$ cat config.mk
export PLATFORM = asap7
export DESIGN_NAME = frame_byte_serializer
export DESIGN_NICKNAME = d
export VERILOG_FILES = /design/src/rtl/frame_byte_serializer.sv
export SDC_FILE = /design/constraint.sdc
export NUM_CORES = 1
export LEC_CHECK = 0
export ABC_AREA = 1
export BUFFER_PORTS_ARGS = -buffer_cell BUFx2_ASAP7_75t_R
export CAP_MARGIN = 40
export CORE_MARGIN = 1.2
export CORE_UTILIZATION = 35
export CORNER = WC
export CTS_CLUSTER_DIAMETER = 5
export DETAILED_ROUTE_END_ITERATION = 8
export HOLD_SLACK_MARGIN = 10.0
export SYNTH_ARGS = -nofsm -noshare
export SYNTH_HDL_FRONTEND = slang
export SYNTH_SLANG_ARGS = --single-unit
$ cat constraint.sdc
# times in ps, capacitances in fF
create_clock -name clk -period 1250 [get_ports clk]
set_clock_uncertainty 20 [all_clocks]
set_input_delay 0 -clock clk [delete_from_list [all_inputs] [get_ports clk]]
set_output_delay 0 -clock clk [all_outputs]
set_load 5 [all_outputs]
$ cat src/rtl/frame_byte_serializer.sv
// Streams a stored RGB frame as BGR bytes, bottom row first, under a write/ready handshake.
// Define SER_CHECKSUM_EN to add the frame_sum output (mod-2^16 sum of accepted bytes).
module frame_byte_serializer #(
  parameter int H_RES  = 100,
  parameter int V_RES  = 100,
  parameter int ADDR_W = 14
) (
  input  logic              clk,
  input  logic              reset,
  input  logic              start,
  output logic              busy,
  output logic              done,
  output logic              mem_rd_en,
  output logic [ADDR_W-1:0] mem_addr,
  input  logic [23:0]       mem_rdata,
  output logic [7:0]        FrameDataOut,
  output logic              write,
  input  logic              ready
`ifdef SER_CHECKSUM_EN
  ,
  output logic [15:0]       frame_sum
`endif
);

  localparam int COL_W = (H_RES > 1) ? $clog2(H_RES) : 1;
  localparam int ROW_W = (V_RES > 1) ? $clog2(V_RES) : 1;

  typedef enum logic [2:0] {S_IDLE, S_RD, S_LAT, S_EMIT, S_FIN} state_t;

  state_t             state_q, state_d;
  logic [ROW_W-1:0]   row_q, row_d;
  logic [COL_W-1:0]   col_q, col_d;
  logic [1:0]         idx_q, idx_d;
  logic [23:0]        pix_q, pix_d;

  always_ff @(posedge clk or posedge reset) begin
    if (reset) begin
      state_q <= S_IDLE;
      row_q   <= '0;
      col_q   <= '0;
      idx_q   <= '0;
      pix_q   <= '0;
    end else begin
      state_q <= state_d;
      row_q   <= row_d;
      col_q   <= col_d;
      idx_q   <= idx_d;
      pix_q   <= pix_d;
    end
  end

  // Outputs decode from the state register so an async reset clears them at once.
  always_comb begin
    state_d      = state_q;
    row_d        = row_q;
    col_d        = col_q;
    idx_d        = idx_q;
    pix_d        = pix_q;
    busy         = 1'b0;
    done         = 1'b0;
    mem_rd_en    = 1'b0;
    mem_addr     = '0;
    write        = 1'b0;
    FrameDataOut = '0;
    case (state_q)
      S_IDLE: begin
        if (start) begin
          row_d   = ROW_W'(V_RES - 1);
          col_d   = '0;
          idx_d   = '0;
          state_d = S_RD;
        end
      end
      S_RD: begin
        busy      = 1'b1;
        mem_rd_en = 1'b1;
        mem_addr  = ADDR_W'(32'(row_q) * 32'(H_RES) + 32'(col_q));
        state_d   = S_LAT;
      end
      S_LAT: begin
        busy    = 1'b1;
        pix_d   = mem_rdata;
        state_d = S_EMIT;
      end
      S_EMIT: begin
        busy  = 1'b1;
        write = 1'b1;
        case (idx_q)
          2'd0:    FrameDataOut = pix_q[7:0];
          2'd1:    FrameDataOut = pix_q[15:8];
          default: FrameDataOut = pix_q[23:16];
        endcase
        if (ready) begin
          if (idx_q == 2'd2) begin
            idx_d = '0;
            if (col_q != COL_W'(H_RES - 1)) begin
              col_d   = col_q + 1'b1;
              state_d = S_RD;
            end else if (row_q != '0) begin
              col_d   = '0;
              row_d   = row_q - 1'b1;
              state_d = S_RD;
            end else begin
              state_d = S_FIN;
            end
          end else begin
            idx_d = idx_q + 1'b1;
          end
        end
      end
      S_FIN: begin
        done    = 1'b1;
        state_d = S_IDLE;
      end
      default: state_d = S_IDLE;
    endcase
  end

`ifdef SER_CHECKSUM_EN
  logic [15:0] sum_q;

  always_ff @(posedge clk or posedge reset) begin
    if (reset) begin
      sum_q <= '0;
    end else if (state_q == S_IDLE && start) begin
      sum_q <= '0;
    end else if (write && ready) begin
      sum_q <= sum_q + 16'(FrameDataOut);
    end
  end

  assign frame_sum = sum_q;
`endif

endmodule

==> results of run 1 <==
## state kept, by name, summed over array words and instances, names as in the netlist
register,cells
row_q,7
col_q,7
pix_q,24
idx_q,2
state_q,3
## Yosys cell counts (7+ instances only)
library cell | n | area share, %
AND2x2_ASAP7_75t_R | 14 | 2.4
AND3x1_ASAP7_75t_R | 35 | 6.1
AO21x1_ASAP7_75t_R | 45 | 7.8
AO22x1_ASAP7_75t_R | 7 | 1.8
AOI21x1_ASAP7_75t_R | 18 | 4.2
BUFx2_ASAP7_75t_R | 14 | 2.0
DFFASRHQNx1_ASAP7_75t_R | 43 | 32
INVx1_ASAP7_75t_R | 59 | 5.1
NAND2x1_ASAP7_75t_R | 32 | 5.6
NOR2x1_ASAP7_75t_R | 39 | 6.8
OA21x2_ASAP7_75t_R | 7 | 1.4
OAI21x1_ASAP7_75t_R | 19 | 4.4
OR3x1_ASAP7_75t_R | 12 | 2.1
XOR2x2_ASAP7_75t_R | 12 | 3.8
## cell type report
type	instances	share of cell area, %
clock buffer	7	1.39
tie	43	2.94
sequential	43	25.5
multi-input combinational	280	45.2
timing repair buffer	142	16.2
tap	86	3.92
inverter	66	4.94
## worst paths after layout
kind / from / to / depth (start not counted)
min in group clk: mem_rdata[11] / pix_q[11]$_DFFE_PP0P_ / 6
worst min register to register: col_q[1]$_DFFE_PP0P_ / col_q[1]$_DFFE_PP0P_ / 1
worst max-delay path: row_q[0]$_DFFE_PP0P_ / mem_addr[13] / 16
worst min-delay path: reset / row_q[2]$_DFFE_PP0P_ / 6
max in group asynchronous: reset / pix_q[8]$_DFFE_PP0P_ / 6
worst max register to register: state_q[0]$_DFFE_PP0P_ / col_q[5]$_DFFE_PP0P_ / 10
## report_power, final
part           total, mW  switching (mW)  internal, mW
Combinational      0.224           0.126        0.0971
Clock             0.0201         0.00968        0.0104
Sequential        0.0648          0.0149        0.0498
## stage by stage
stage	cell area (um2)	hold WS [ps]	setup WS, ps	power [mW]
floorplan	52.0	-9.40	504	0.263
global placement	56.8	1.99	421	0.284
detailed placement	56.8	2.49	402	0.285
CTS	64.0	12.5	303	0.311
global route	64.0	14.9	263	0.323
finish	64.0	13.7	310	0.309
## worst min-delay path: stages
cell and delay, ps:
BUFx2_ASAP7_75t_R 23, BUFx2_ASAP7_75t_R 26, BUFx2_ASAP7_75t_R 26, BUFx2_ASAP7_75t_R 27, INVx2_ASAP7_75t_R 12, BUFx2_ASAP7_75t_R 46
## metal layers
layer  part of all wire [%]  GRT usage, %
M6                        0             0
M3                       51          13.0
M2                       39          13.2
M7                        0             0
M5                      2.8          1.68
M4                      7.3          2.03
## cell families after synthesis
kind of cell             synth area share, %
flip-flops                              32.5
buffers and inverters                   9.76
other                                 0.0872
AND/OR/NAND/NOR                         28.1
adder cells (fa/ha/maj)                 2.56
XOR/XNOR                                4.82
AO/OA/AOI/OAI                           22.2
==> summary.txt, run 1 <==
Yosys
  – Instance count of the mapped netlist: 409
  – Syn avg cell area: 0.123 um2
  – Async SR Flop Fraction: 100%
  – Syn. warnings: 1
  – Count of cell types in the netlist: 37
  – Prevailing post-synth register cell: DFFASRHQNx1_ASAP7_75t_R
  – Portion of the post-synthesis area used by sequential elements: 32.5%
  – Combined area of all synthesized cells: 50.2 um2
  – Number of synthesized register bits: 43

Placed design
  – Number of input and output port buffers inserted: 53
  – DPL Wire Length: 770 um
  – Placer Congestion: 0.544
  – Instance count after placement with tap cells included: 573

Drt
  – Average detailed-routed wire length per instance: 1.53 um
  – M3 Wirelength: 520 um
  – Detail-routed via count per cell: 5.98
  – Number of optimization iterations in the first detailed-route pass: 4
  – # DRC: 0
  – Final antenna-violating net count: 0
  – M4 layer wire length in the routed design: 75 um
  – Vias: 3991
  – Total routed wire length on the M2 layer: 395 um
  – Iter 0 DRT Violations: 78
  – Detailed Route WL: 1.02 mm

Critical path
  – Number of buffer and inverter instances along the worst setup path: 4
  – Cell with the biggest individual delay on the critical path: DFFASRHQNx1_ASAP7_75t_R
  – Worst path top cell family by delay: simple AND/OR/NAND/NOR gates
  – CP peak stage delay: 148 ps
  – Startpoint class of the critical path: register
  – Worst setup path category: reg2out
  – Critical-path cell list: INVx3 -> NAND2x1 -> AND2x2 -> XOR2x2 -> AND3x1 -> FAx1 -> INVx1 -> FAx1 -> NOR2x1 -> INVx1 -> AOI21x1 -> OAI21x1 -> NOR2x2 -> NAND2x1 -> AOI21x1 -> BUFx2
  – Crit Path Max Fanout: 7
  – WP data required: 1230 ps
  – Endpoint class of the critical path: output port
  – Setup slack, reg-to-reg: 500 ps
  – Critical path arrival: 920 ps

Finish
  – Commonest non-fill, non-tap cells in the layout: BUFx2_ASAP7_75t_R, INVx1_ASAP7_75t_R, AO21x1_ASAP7_75t_R
  – Utilization of the core after routing: 46.4%
  – Most frequent standard cell in the layout excluding fill and tap cells: BUFx2_ASAP7_75t_R
  – Storage element area: 16.3 um2
  – # nets final: 614
  – Share of cells above drive strength 1: 35.1%
  – Area used by multi-input combinational logic: 28.9 um2
  – Area growth from synthesis to layout: 27.6%
  – Antenna fix cells: 0
  – Filler instances: 766
  – Final Instance Count excl. Fillers: 667

STA
  – Headroom to the max-slew limit: 15.8%
  – Final setup viols: 0
  – Final total negative setup slack: 0 ps
  – Time the final worst path needs with I/O delays and setup: 940 ps
  – Number of hold violations in the final report: 0
  – Achievable frequency: 1.06 GHz
  – Tightest Pin Transition: 270 ps
  – Period utilization: 75.2%
  – Number of max-slew violations in the final report: 0
  – Setup repair after global routing missed its margin: false

Die
  – Die width: 14.4 um
  – Chip Height: 14.4 um
  – Area enclosed by the die boundary: 207 um2
  – Core box area: 138 um2
  – Count of standard-cell rows: 43
  – Initial Utilization: 36.4%
  – Number of top-level design ports: 54

Clocking
  – Clock transition at path regs: 34 ps
  – Setup fix buffers added after clock tree synthesis: 0
  – Clock root cell: BUFx4_ASAP7_75t_R
  – CTS H-Tree Depth: 2
  – Max Root-Sink Buffers: 2
  – Clock latency reported for the late side of the worst-skew pair: 82 ps
  – Number of clock sinks: 43
  – Resized cells post-CTS: 0
  – Number of clock buffers inserted by TritonCTS: 5
  – Clock tree from TritonCTS: built
  – Number of buffers added to fix hold violations after cts: 87

Job
  – Total of max-cap violations: 0

Global routing
  – Gr usage total: 6.16%
  – Via count of the first global-routing pass: 3888
  – Pin count of the biggest net entering global routing: 35
  – Global-route wire length before repair: 1.72 mm
  – Global route overflow: 0

Power
  – IR drop worst, VDD: 1.07 mV
  – LEAKAGE: 652 nW
  – Power per cell area: 4820 mW/mm2

Run status
  – Status: finished clean

Hold path
  – Classification of the worst-slack hold path: in2async
Note: power is estimated with default switching activity, not from simulation.
==> run 2: changes to the inputs <==
==> constraint.sdc (replaced) <==
# times in ps, capacitances in fF
create_clock -name clk -period 800 [get_ports clk]
set_clock_uncertainty 20 [all_clocks]
set_input_delay 0 -clock clk [delete_from_list [all_inputs] [get_ports clk]]
set_output_delay 0 -clock clk [all_outputs]
set_load 5 [all_outputs]
==> run 2 against run 1 <==
  * Sequential power is 47% higher
  * Cell count is 5.4% higher
  * First-iteration DRC count is 40% lower
  * Routed wire length is 6.5% higher
  * Utilization is 2.3 points higher
  * Register-to-register slack worse by 360 ps
  * Worst setup slack worse by 300 ps
  * Power is 69% higher
  * Clock power is 86% higher
  * Largest cell class unchanged
  * Highest routed layer unchanged
==> summary.txt, run 2 (synthesis gave the netlist of run 1 again) <==
Run status
  – Status: finished clean

Drt
  – Detail-routed via count per cell: 5.96
  – Final antenna-violating net count: 0
  – Iter 0 DRT Violations: 47
  – # DRC: 0
  – Number of optimization iterations in the first detailed-route pass: 4
  – Average detailed-routed wire length per instance: 1.55 um
  – Vias: 4191
  – Detailed Route WL: 1.09 mm

Finish
  – Filler instances: 734
  – Final design area excluding fillers: 67.1 um2
  – Share of cells above drive strength 1: 39.2%
  – Top reg by flops: pix_q
  – Storage element area: 16.3 um2
  – Commonest non-fill, non-tap cells in the layout: BUFx2_ASAP7_75t_R, INVx1_ASAP7_75t_R, AO21x1_ASAP7_75t_R
  – Antenna fix cells: 0
  – Area used by multi-input combinational logic: 29.1 um2
  – # nets final: 649
  – Most frequent standard cell in the layout excluding fill and tap cells: BUFx2_ASAP7_75t_R
  – Utilization of the core after routing: 48.7%
  – Registers with the most flip-flops: pix_q (24), col_q (7), row_q (7)
  – Max FFs per register: 24
  – Area growth from synthesis to layout: 33.8%

STA
  – Headroom to the max-slew limit: 32.2%
  – Time the final worst path needs with I/O delays and setup: 789 ps
  – Min setup slack post-route: 11.1 ps
  – Number of max-slew violations in the final report: 0
  – Minimum hold slack: 16.0 ps
  – Final setup viols: 0
  – Number of hold violations in the final report: 0
  – Tightest Pin Transition: 217 ps
  – Setup repair after global routing missed its margin: true
  – Achievable frequency: 1.27 GHz
  – Period utilization: 98.6%

Power
  – Power per cell area: 7790 mW/mm2
  – LEAKAGE: 707 nW
  – IR drop worst, VDD: 1.87 mV
  – Total Power: 523 uW

Critical path
  – Cell repeated most along the worst path: NOR2x1_ASAP7_75t_R
  – Crit Path Max Fanout: 4
  – Setup slack, reg-to-reg: 145 ps
  – Worst setup path category: reg2out
  – WP data required: 780 ps
  – Critical path arrival: 769 ps
  – Cell with the biggest individual delay on the critical path: DFFASRHQNx1_ASAP7_75t_R
  – Endpoint class of the critical path: output port
  – Critical-path cell list: BUFx3 -> NAND2x2 -> AND2x4 -> XOR2x2 -> AND3x4 -> FAx1 -> INVx1 -> FAx1 -> NOR2x1 -> INVx2 -> AOI21x1 -> OAI21x1 -> NOR2x2 -> NOR2x1 -> NOR2x1 -> BUFx3
  – CP peak stage delay: 122 ps
  – Startpoint class of the critical path: register

Job
  – Total of max-cap violations: 0

Clocking
  – Clock latency reported for the late side of the worst-skew pair: 83 ps
  – Clock tree from TritonCTS: built
  – Clock transition at path regs: 40 ps
  – CTS H-Tree Depth: 2
  – Number of clock sinks: 43
  – Number of clock buffers inserted by TritonCTS: 5
  – Max Root-Sink Buffers: 2
  – Clock root cell: BUFx4_ASAP7_75t_R

Placed design
  – Dpl cell area: 57.7 um2
  – Pre-CTS WS: 39.4 ps
  – Number of input and output port buffers inserted: 53
  – DPL Wire Length: 785 um
  – Placer Congestion: 0.534

Die
  – Number of top-level design ports: 54
  – Die width: 14.4 um
  – Chip Height: 14.4 um
  – Count of standard-cell rows: 43
  – Area enclosed by the die boundary: 207 um2
  – Core box area: 138 um2
  – Initial Utilization: 36.4%

Hold path
  – Classification of the worst-slack hold path: in2reg

Global routing
  – Global-route wire length before repair: 1.82 mm
  – Global route overflow: 0
  – Pin count of the biggest net entering global routing: 26
  – Gr usage total: 6.52%
  – Via count of the first global-routing pass: 4067
run 2: final timing paths:
kind	from	to	cells past startpoint
worst max-delay path	row_q[1]$_DFFE_PP0P_	mem_addr[12]	16
worst min-delay path	mem_rdata[14]	pix_q[14]$_DFFE_PP0P_	6
worst max register to register	state_q[0]$_DFFE_PP0P_	col_q[5]$_DFFE_PP0P_	9
worst min register to register	col_q[1]$_DFFE_PP0P_	col_q[1]$_DFFE_PP0P_	1
max in group asynchronous	reset	pix_q[5]$_DFFE_PP0P_	6
min in group asynchronous	reset	pix_q[22]$_DFFE_PP0P_	6
run 2: layout make-up:
class / instances / area share, %
Tie cell: 43 / 2.80
Timing Repair Buffer: 177 / 19.4
Clock buffer: 8 / 1.67
Inverter: 66 / 4.73
Tap cell: 86 / 3.74
Sequential cell: 43 / 24.3
Multi-Input combinational cell: 280 / 43.4
run 2: timing repair:
item | CTS | global route
hold endpoints to repair | 49 | 0
gates resized for setup | 6 | 4
setup endpoints to repair | 4 | 4
pin swaps | 6 | 8
setup buffers | 11 | 12
hold buffers | 87 | 0
run 2: metrics by stage:
step / setup TNS (ps) / cells
after floorplan: 0 / 451
after detailed placement: 0 / 585
after CTS: 0 / 691
after global routing: -82.7 / 703
final: 0 / 703
after global placement: 0 / 585
run 2: routing by layer:
| layer | part of all wire, % | wire length, um | vias up | GRT usage, % |
|---|---|---|---|---|
| M7 | 0 | 0 | - | 0 |
| M6 | 0 | 0 | 0 | 0 |
| M5 | 2.9 | 31 | 0 | 1.70 |
| M4 | 6.8 | 74 | 31 | 1.86 |
| M3 | 53 | 581 | 160 | 14.7 |
| M2 | 37 | 400 | 2299 | 13.1 |
| M1 | - | - | 1701 | - |
run 2: worst max-delay path, delay by kind of cell (launching register included):
| kind | cells | cell delay (ps) |
|---|---|---|
| xor+xnor | 1 | 42 |
| fa+ha+maj | 2 | 131 |
| simple gates | 7 | 193 |
| flops | 1 | 122 |
| compound gates | 2 | 60 |
| buf+inv | 4 | 137 |
run 2: where the power goes:
part           leakage (nW)  internal [mW]  switching, mW
Clock                  21.0         0.0211         0.0162
Combinational           588          0.177          0.213
Sequential             98.0         0.0777         0.0175
Total                   707          0.276          0.247
==> run 3: changes to the inputs <==
--- a/config.mk
+++ b/config.mk
@@ -5,7 +5,6 @@
 export SDC_FILE = /design/constraint.sdc
 export NUM_CORES = 1
 export LEC_CHECK = 0
-export ABC_AREA = 1
 export BUFFER_PORTS_ARGS = -buffer_cell BUFx2_ASAP7_75t_R
 export CAP_MARGIN = 40
 export CORE_MARGIN = 1.2
==> run 3 against run 2 <==
  * Synthesized cell count is 12% lower
  * Cell count down 7.3%
  * Die area down 2.4%
  * Routed wire length decreased by 6.3%
  * Sequential power grew 10%
  * Worst setup slack gained 10 ps
  * Flip-flop and latch count stayed put
  * Critical path type unchanged
==> summary.txt, run 3 <==
Global routing
  – Gr usage total: 6.45%
  – Via count of the first global-routing pass: 3808
  – Global route overflow: 0
  – Global-route wire length before repair: 1.72 mm
  – Pin count of the biggest net entering global routing: 49

STA
  – Period utilization: 97.3%
  – Final setup viols: 0
  – Number of max-slew violations in the final report: 0
  – Time the final worst path needs with I/O delays and setup: 779 ps
  – Achievable frequency: 1.28 GHz
  – Tightest Pin Transition: 224 ps
  – Setup repair after global routing missed its margin: true
  – Headroom to the max-slew limit: 29.9%
  – Number of hold violations in the final report: 0

Die
  – Count of standard-cell rows: 43
  – Die width: 14.2 um
  – Area enclosed by the die boundary: 202 um2
  – Core box area: 136 um2
  – Chip Height: 14.2 um
  – Initial Utilization: 35.8%
  – Number of top-level design ports: 54

Placed design
  – Placer Congestion: 0.526
  – Dpl cell area: 56.1 um2
  – Number of input and output port buffers inserted: 53
  – DPL Wire Length: 722 um

Finish
  – Most frequent standard cell in the layout excluding fill and tap cells: BUFx2_ASAP7_75t_R
  – # nets final: 599
  – Antenna fix cells: 0
  – Share of cells above drive strength 1: 55.1%
  – Top reg by flops: pix_q
  – Area growth from synthesis to layout: 34.2%
  – Final design area excluding fillers: 65.4 um2
  – Commonest non-fill, non-tap cells in the layout: BUFx2_ASAP7_75t_R, DFFASRHQNx1_ASAP7_75t_R, TIEHIx1_ASAP7_75t_R
  – Registers with the most flip-flops: pix_q (24), col_q (7), row_q (7)
  – Max FFs per register: 24

Yosys
  – Prevailing post-synth register cell: DFFASRHQNx1_ASAP7_75t_R
  – Syn. warnings: 1
  – Post-synth top cells: DFFASRHQNx1_ASAP7_75t_R, OA21x2_ASAP7_75t_R, NAND2x1_ASAP7_75t_R, INVx1_ASAP7_75t_R, OR3x1_ASAP7_75t_R
  – Count of cell types in the netlist: 45
  – Combined area of all synthesized cells: 48.8 um2
  – Dominant cell type by area after synthesis: DFFASRHQNx1_ASAP7_75t_R
  – Top cell type's share of synthesized area: 33.4%
  – Async SR Flop Fraction: 100%
  – Ranking of synthesized cells by area: DFFASRHQNx1_ASAP7_75t_R, OA21x2_ASAP7_75t_R, NAND2x1_ASAP7_75t_R
  – Syn avg cell area: 0.136 um2
  – Count leader, synth: DFFASRHQNx1_ASAP7_75t_R
  – Instance count of the mapped netlist: 359
  – Number of synthesized register bits: 43
  – Portion of the post-synthesis area used by sequential elements: 33.4%

Drt
  – Iter 0 DRT Violations: 85
  – Vias: 3896
  – Detailed Route WL: 1.02 mm
  – Average detailed-routed wire length per instance: 1.56 um
  – Final antenna-violating net count: 0
  – Number of optimization iterations in the first detailed-route pass: 2
  – # DRC: 0
  – Detail-routed via count per cell: 5.98

Job
  – Total of max-cap violations: 0

Clocking
  – Clock transition at path regs: 37 ps
  – Number of clock buffers inserted by TritonCTS: 5
  – Clock latency reported for the late side of the worst-skew pair: 82 ps
  – Clock tree from TritonCTS: built
  – Max Root-Sink Buffers: 2
  – Number of clock sinks: 43
  – Clock root cell: BUFx4_ASAP7_75t_R
  – CTS H-Tree Depth: 2

Critical path
  – Startpoint class of the critical path: register
  – Critical-path cell list: BUFx3 -> OR2x2 -> FAx1 -> INVx1 -> MAJx2 -> MAJx2 -> FAx1 -> INVx1 -> OR3x1 -> NOR2x2 -> AND4x2 -> XOR2x1 -> AND2x4 -> BUFx6f
  – Endpoint class of the critical path: output port
  – CP peak stage delay: 104 ps
  – Crit Path Max Fanout: 5
  – Critical path arrival: 759 ps
  – Setup slack, reg-to-reg: 153 ps
  – Cell with the biggest individual delay on the critical path: DFFASRHQNx1_ASAP7_75t_R
  – WP data required: 780 ps
  – Worst setup path category: reg2out

Power
  – LEAKAGE: 720 nW
  – IR drop worst, VDD: 1.95 mV
  – Total Power: 476 uW
  – Power per cell area: 7270 mW/mm2

Run status
  – Status: finished clean

Hold path
  – Classification of the worst-slack hold path: in2reg
## run 3: cell type report
type                       instances  area, um2
clock inverter                     1      0.102
multi-input combinational        263       29.1
tap                               86       2.51
tie                               43       1.88
inverter                          30       1.44
timing repair buffer             180       13.4
sequential                        43       16.3
fill                             722       70.6
clock buffer                       6      0.714
## run 3: kinds of logic (layout without fill, tap and decap cells)
kind of cell,count (synthesis),after routing,synth area share [%]
AOI/OAI and AO/OA,98,98,23.2
xor gates and xnor gates,23,23,7.71
adders and majority gates,7,7,2.63
buffers and inverters,52,217,6.97
DFF,43,43,33.4
other,1,43,0.0897
and+or+nand+nor,135,135,26.0
## run 3: routing by layer
metal / track usage (%) / vias to the layer above / routed length, um
M7: 0 / - / 0
M6: 0 / 0 / 0
M5: 1.11 / 0 / 16
M4: 2.30 / 19 / 86
M3: 13.9 / 166 / 530
M2: 13.8 / 2139 / 386
M1: - / 1572 / -
## run 3: final timing paths
path                                       from                      to  cells after the start
hold / removal                            start  state_q[0]$_DFFE_PP0P_                      5
hold reg to reg            idx_q[0]$_DFFE_PP0P_    idx_q[0]$_DFFE_PP0P_                      1
setup / recovery           row_q[0]$_DFFE_PP0P_            mem_addr[12]                     14
setup reg to reg           idx_q[0]$_DFFE_PP0P_    row_q[5]$_DFFE_PP0P_                      9
min in group asynchronous                 reset    idx_q[1]$_DFFE_PP0P_                      6
max in group asynchronous                 reset    pix_q[2]$_DFFE_PP0P_                      6
## run 3: worst max-delay path: cells and delay by family, from the launching register on
kind | cells | cell delay [ps]
AND/OR/NAND/NOR | 5 | 217
adder cells (fa/ha/maj) | 4 | 186
buffers and inverters | 4 | 133
flip-flops | 1 | 104
XOR/XNOR | 1 | 35
## run 3: metrics by stage
| stage | std cells | hold slack (ps) | utilization, % | setup slack (ps) | TNS [ps] |
|---|---|---|---|---|---|
| floorplan | 401 | -5.15 | - | 63.0 | 0 |
| global placement | 533 | 20.2 | 41.2 | 66.3 | 0 |
| detailed placement | 533 | 20.4 | 41.2 | 55.3 | 0 |
| CTS | 648 | 19.4 | 47.8 | 1.53 | 0 |
| global route | 652 | 18.9 | 48.1 | -10.5 | -11.3 |
| finish | 652 | 22.2 | 48.1 | 21.5 | 0 |
## run 3: what timing repair did
action | CTS | global route
setup buffers | 3 | 4
setup endpoints to repair | 3 | 3
hold buffers | 105 | 0
endpoints found under the hold margin | 49 | 0
gates resized for setup | 6 | 5
pin swaps | 3 | 9
## run 3: report_power, final
group	internal, mW	switching (mW)
Clock	0.0136	0.0164
Combinational	0.176	0.164
Sequential	0.0809	0.0243
Total	0.270	0.205
